===== src/rtl/ex_stage.sv =====
// Execute stage: forwarding muxes, ALU, iterative shift-add multiplier and the EX/MEM register.
// A MUL holds the front of the pipe via stall until its final partial product is accumulated.
module ex_stage #(
  parameter int unsigned DATA_WIDTH     = 8,
  parameter int unsigned REG_ADDR_WIDTH = 5
) (
  input  logic                      clock,
  input  logic                      reset,
  input  logic                      flush,
  input  logic                      reg_write_in,
  input  logic                      branch_in,
  input  logic                      mem_read_in,
  input  logic                      mem_to_reg_in,
  input  logic                      mem_write_in,
  input  logic [3:0]                ALU_op,
  input  logic                      ALU_src,
  input  logic [DATA_WIDTH-1:0]     read_data1,
  input  logic [DATA_WIDTH-1:0]     read_data2,
  input  logic [DATA_WIDTH-1:0]     immediate,
  input  logic [1:0]                forward_a,
  input  logic [1:0]                forward_b,
  input  logic [DATA_WIDTH-1:0]     forward_mem_data,
  input  logic [DATA_WIDTH-1:0]     forward_wb_data,
  input  logic [REG_ADDR_WIDTH-1:0] write_register_in,
  output logic                      reg_write_out,
  output logic                      branch_out,
  output logic                      mem_read_out,
  output logic                      mem_to_reg_out,
  output logic                      mem_write_out,
  output logic                      zero,
  output logic [DATA_WIDTH-1:0]     ALU_result_out,
  output logic [DATA_WIDTH-1:0]     write_data_out,
  output logic [REG_ADDR_WIDTH-1:0] write_register_out,
  output logic                      stall
);

  localparam int unsigned SHW = (DATA_WIDTH > 1) ? $clog2(DATA_WIDTH) : 1;

  localparam logic [3:0] OP_AND = 4'b0000;
  localparam logic [3:0] OP_OR  = 4'b0001;
  localparam logic [3:0] OP_ADD = 4'b0010;
  localparam logic [3:0] OP_XOR = 4'b0011;
  localparam logic [3:0] OP_SLL = 4'b0100;
  localparam logic [3:0] OP_SRL = 4'b0101;
  localparam logic [3:0] OP_SUB = 4'b0110;
  localparam logic [3:0] OP_SLT = 4'b0111;
  localparam logic [3:0] OP_MUL = 4'b1000;

  typedef enum logic {S_IDLE, S_BUSY} state_t;

  state_t                r_state;
  logic [DATA_WIDTH-1:0] r_mcand;
  logic [DATA_WIDTH-1:0] r_mplier;
  logic [DATA_WIDTH-1:0] r_acc;
  logic [SHW-1:0]        r_cnt;

  logic [DATA_WIDTH-1:0] w_a;
  logic [DATA_WIDTH-1:0] w_bf;
  logic [DATA_WIDTH-1:0] w_b;
  logic [DATA_WIDTH-1:0] w_alu;
  logic [DATA_WIDTH-1:0] w_pp;
  logic [DATA_WIDTH-1:0] w_acc_next;
  logic [DATA_WIDTH-1:0] w_result;
  logic                  w_is_mul;
  logic                  w_last;
  logic                  w_load;

  // 10 selects MEM bypass, 01 selects WB bypass, 00/11 select the register file value
  function automatic logic [DATA_WIDTH-1:0] fwd_sel(
    input logic [1:0]            sel,
    input logic [DATA_WIDTH-1:0] reg_v,
    input logic [DATA_WIDTH-1:0] mem_v,
    input logic [DATA_WIDTH-1:0] wb_v
  );
    logic [DATA_WIDTH-1:0] v;
    case (sel)
      2'b10:   v = mem_v;
      2'b01:   v = wb_v;
      default: v = reg_v;
    endcase
    return v;
  endfunction

  assign w_a  = fwd_sel(forward_a, read_data1, forward_mem_data, forward_wb_data);
  assign w_bf = fwd_sel(forward_b, read_data2, forward_mem_data, forward_wb_data);
  assign w_b  = ALU_src ? immediate : w_bf;

  // Single-cycle ALU; MUL is handled by the iterative datapath below
  always_comb begin
    w_alu = '0;
    case (ALU_op)
      OP_AND:  w_alu = w_a & w_b;
      OP_OR:   w_alu = w_a | w_b;
      OP_ADD:  w_alu = w_a + w_b;
      OP_XOR:  w_alu = w_a ^ w_b;
      OP_SUB:  w_alu = w_a - w_b;
      OP_SLT:  w_alu = {{(DATA_WIDTH-1){1'b0}}, ($signed(w_a) < $signed(w_b))};
      OP_SLL:  w_alu = w_a << w_b[SHW-1:0];
      OP_SRL:  w_alu = w_a >> w_b[SHW-1:0];
      default: w_alu = '0;
    endcase
  end

  assign w_pp       = r_mplier[r_cnt] ? (r_mcand << r_cnt) : '0;
  assign w_acc_next = r_acc + w_pp;
  assign w_is_mul   = (ALU_op == OP_MUL);
  assign w_last     = (r_cnt == SHW'(DATA_WIDTH - 1));
  assign w_result   = (r_state == S_BUSY) ? w_acc_next : w_alu;

  // EX/MEM takes a real instruction only for a non-MUL in IDLE or the final multiply cycle
  assign w_load = !flush && (((r_state == S_IDLE) && !w_is_mul) ||
                             ((r_state == S_BUSY) && w_last));

  assign stall = !reset && !flush && (((r_state == S_IDLE) && w_is_mul) ||
                                      ((r_state == S_BUSY) && !w_last));

  always_ff @(posedge clock or posedge reset) begin
    if (reset) begin
      r_state            <= S_IDLE;
      r_mcand            <= '0;
      r_mplier           <= '0;
      r_acc              <= '0;
      r_cnt              <= '0;
      reg_write_out      <= 1'b0;
      branch_out         <= 1'b0;
      mem_read_out       <= 1'b0;
      mem_to_reg_out     <= 1'b0;
      mem_write_out      <= 1'b0;
      zero               <= 1'b0;
      ALU_result_out     <= '0;
      write_data_out     <= '0;
      write_register_out <= '0;
    end else begin
      if (w_load) begin
        reg_write_out      <= reg_write_in;
        branch_out         <= branch_in;
        mem_read_out       <= mem_read_in;
        mem_to_reg_out     <= mem_to_reg_in;
        mem_write_out      <= mem_write_in;
        zero               <= (w_result == '0);
        ALU_result_out     <= w_result;
        write_data_out     <= w_bf;
        write_register_out <= write_register_in;
      end else begin
        reg_write_out      <= 1'b0;
        branch_out         <= 1'b0;
        mem_read_out       <= 1'b0;
        mem_to_reg_out     <= 1'b0;
        mem_write_out      <= 1'b0;
        zero               <= 1'b0;
        ALU_result_out     <= '0;
        write_data_out     <= '0;
        write_register_out <= '0;
      end

      if (flush) begin
        r_state <= S_IDLE;
        r_cnt   <= '0;
      end else begin
        case (r_state)
          S_IDLE: begin
            if (w_is_mul) begin
              r_mcand  <= w_a;
              r_mplier <= w_b;
              r_acc    <= '0;
              r_cnt    <= '0;
              r_state  <= S_BUSY;
            end
          end
          S_BUSY: begin
            r_acc <= w_acc_next;
            if (w_last) begin
              r_cnt   <= '0;
              r_state <= S_IDLE;
            end else begin
              r_cnt <= r_cnt + SHW'(1);
            end
          end
          default: r_state <= S_IDLE;
        endcase
      end
    end
  end

endmodule


===== config.mk =====
export PLATFORM = asap7
export DESIGN_NAME = ex_stage
export DESIGN_NICKNAME = d
export VERILOG_FILES = /design/src/rtl/ex_stage.sv
export SDC_FILE = /design/constraint.sdc
export NUM_CORES = 1
export LEC_CHECK = 0
export BUFFER_PORTS_ARGS = -buffer_cell BUFx2_ASAP7_75t_R
export CAP_MARGIN = 20
export CORE_MARGIN = 1
export CORE_UTILIZATION = 30
export CORNER = BC
export DETAILED_ROUTE_END_ITERATION = 10
export PLACE_DENSITY_LB_ADDON = 0.15
export SYNTH_ARGS = -nofsm -noshare
export SYNTH_HDL_FRONTEND = slang
export SYNTH_SLANG_ARGS = --single-unit

===== constraint.sdc =====
# times in ps, capacitances in fF
create_clock -name clock -period 530 [get_ports clock]
set_input_delay 53 -clock clock [delete_from_list [all_inputs] [get_ports clock]]
set_output_delay 53 -clock clock [all_outputs]
set_load 0.5 [all_outputs]

==> flow_metrics.py <==
metrics = {
    "setup_path": {
        "cp-end-kind": "flop",
        "cp_slowest_cell": "DFFASRHQNx1",
        "required_ps": 562,
        "crit_type": "reg -> reg",
        "timing.critical_path.cells": "NAND2x1 > OA211x2 > OA21x2 > AND3x1 > FAx1 > INVx1 > FAx1 > FAx1 > INVx1 > FAx1 > INVx1 > FAx1 > INVx1 > FAx1 > XNOR2x2 > XNOR2x2 > OA211x2 > AND5x2",
        "critPathBufInv": 4,
        "r2r_cells": 18,
        "cp_top_family": "adder cells",
        "crit_path_start_kind": "flop",
        "timing.critical_path.depth": 18,
        "cp_max_fo": 13,
        "cp_common_cell": "FAx1",
        "worstPathArrival_ps": 477,
        "cpPeakStageDelay_ps": 74,
    },
    "die": {
        "initial_core_util": 0.307,
        "die_y_um": 18.0,
        "die_x_um": 18.0,
        "core_area_um2": 249,
        "pin_count": 90,
        "die_area_um2": 323,
        "rows": 58,
    },
    "layout": {
        "fillers": 1306,
        "diodes": 0,
        "drive_above_1_share": 0.369,
        "seq_area_um2": 20.8,
        "multi_input_area_um2": 47.6,
        "syn_to_final_growth_pct": 13.4,
        "mostFrequentLayoutCell": "INVx1",
        "final_cells": 864,
        "nets": 820,
        "final_cell_mix": "INVx1, BUFx2, AND2x2, DFFASRHQNx1, TIEHIx1",
        "stdcell_area_um2": 86.9,
    },
    "yosys": {
        "ys_warn_count": 1,
        "synth_top_area_share": 0.272,
        "syn_area_um2": 76.6,
        "yosysTopAreaCell": "DFFASRHQNx1",
        "async_flop_share": 1.00,
        "synth-main-ff-cell": "DFFASRHQNx1",
        "synth_seq_cells": 55,
        "ys_types": 47,
        "synth_seq_area_share": 0.272,
        "synth_cells": 627,
        "synthTopCellsByArea": "DFFASRHQNx1, AND2x2, INVx1",
        "synth.avg_cell_area_um2": 0.122,
    },
    "sta": {
        "rsz0062_at_grt": "false",
        "skew_ps": 3.39,
        "setup_ws_ps": 85.6,
        "fmax_ghz": 2.25,
        "slew_viol_final": 0,
        "slew_headroom": 0.357,
        "setup_viol": 0,
        "worst_slew_pin_slew_ps": 206,
        "finalHoldViolations": 0,
        "layout_min_cycle_time_ps": 444,
        "setup_tns_ps": 0,
        "period_share": 0.838,
    },
    "place": {
        "hpwl_um": 1570,
        "portBuffers": 89,
        "placed_area_um2": 86.1,
        "pre_cts_slack_ps": 61.7,
        "dp_cells": 857,
        "gp_congestion": 0.593,
    },
    "route": {
        "avgRoutedWirePerCell_um": 2.30,
        "drtIter0Drc": 189,
        "via_count": 6149,
        "drt-m2-wl_um": 761,
        "wl_m3_um": 1010,
        "drt_wl_total_um": 1990,
        "vias_per_cell": 7.12,
        "drt.antenna.violating_nets": 0,
        "firstDrtPassIters": 4,
        "drc_errors": 0,
        "m4_length_um": 141,
    },
    "clock_network": {
        "htreeDepth": 2,
        "clockBufferDepth": 2,
        "clock-sinks": 55,
        "cts_resized": 0,
        "ctsRootBufferMaster": "BUFx4",
        "cts_tree": "done",
        "cts_buffers": 5,
        "clkTransAtPathRegs_ps": 24,
        "ctsHoldBuffers": 0,
        "clkLatencyLatePin_ps": 45,
        "cts_setup_buffers": 0,
    },
    "grt": {
        "globalRouteOverflowTotal": 0,
        "grt_max_degree": 57,
        "grt_pass1_wl_um": 3070,
        "grt_pass1_vias": 5796,
        "grtUsageTotal": 0.0738,
    },
    "power": {
        "p_leak_nw": 46.7,
        "p_total_mw": 0.595,
        "p_per_area_nw_per_um2": 6850,
        "vdd_drop_max_uv": 2590,
    },
    "min_path": {
        "hold_class": "in -> reg",
        "hold_path_depth": 2,
    },
    "outcome": {
        "status": "completed",
    },
    "job": {
        "max-cap-violations": 0,
    },
}
sequential cells by signal (all words and copies together) (netlist names), 3 cells and up:
name,flops
r_cnt,3
r_mplier,8
write_register_out,5
write_data_out,8
ALU_result_out,8
r_mcand,8
r_acc,8
synthesized netlist by cell type, types with 10 or more instances:
library cell  instances
INVx1                98
AND2x2               57
DFFASRHQNx1          55
NAND2x1              48
AO21x1               43
OA211x2              34
OA21x2               31
BUFx2                27
NOR2x1               27
OR3x1                25
AND3x1               18
AO221x1              14
AO32x1               12
AOI221x1             11
MAJx2                11
OAI21x1              11
FAx1                 10
XNOR2x2              10
area by class of cell:
class,count,share of cell area
Multi-Input combinational cell,431,0.548
Sequential cell,55,0.240
Timing Repair Buffer,97,0.0827
Inverter,103,0.0537
Tap cell,116,0.0389
Tie cell,55,0.0277
Clock buffer,6,0.00789
Clock inverter,1,0.00117
per-stage QoR:
stage	utilization	hold WS [ps]
after floorplan	-	37.3
after global placement	0.345	39.0
after detailed placement	0.345	38.4
after CTS	0.348	15.8
after global routing	0.348	14.7
final	0.348	16.7
worst paths after layout:
path / startpoint / endpoint / slack, ps
worst max-delay path: r_cnt[1]$_DFFE_PP0P_ / zero$_DFF_PP0_ / 86
worst min-delay path: reg_write_in / reg_write_out$_DFF_PP0_ / 17
worst max register to register: r_cnt[1]$_DFFE_PP0P_ / zero$_DFF_PP0_ / 86
worst min register to register: r_acc[1]$_DFFE_PP0P_ / r_acc[1]$_DFFE_PP0P_ / 40
max in group asynchronous: reset / r_mcand[4]$_DFFE_PP0P_ / 452
min in group asynchronous: reset / r_acc[0]$_DFFE_PP0P_ / 35
cells by family (layout without fill, tap and decap cells):
kind of cell,count (synthesis),count (layout),share of synthesized area
AND/OR/NAND/NOR,207,207,0.248
AO/OA/AOI/OAI,187,187,0.295
buffers and inverters,140,207,0.106
flip-flops,55,55,0.272
adder cells (fa/ha/maj),21,21,0.0455
XOR/XNOR,16,16,0.0337
other,1,55,0.000571
where the power goes:
group | leakage [nW] | internal [mW] | switching [mW]
registers | 6.14 | 0.157 | 0.0217
logic | 40.0 | 0.160 | 0.173
clock network | 0.614 | 0.0330 | 0.0500
per-layer routing:
metal	global-route usage	up-vias	share of wire
M1	-	2323	-
M2	0.169	3409	0.38
M3	0.156	339	0.51
M4	0.0126	78	0.071
M5	0.0204	0	0.038
M6	0	0	0
M7	0	-	0
No activity file was read; power rests on OpenSTA's default activity.
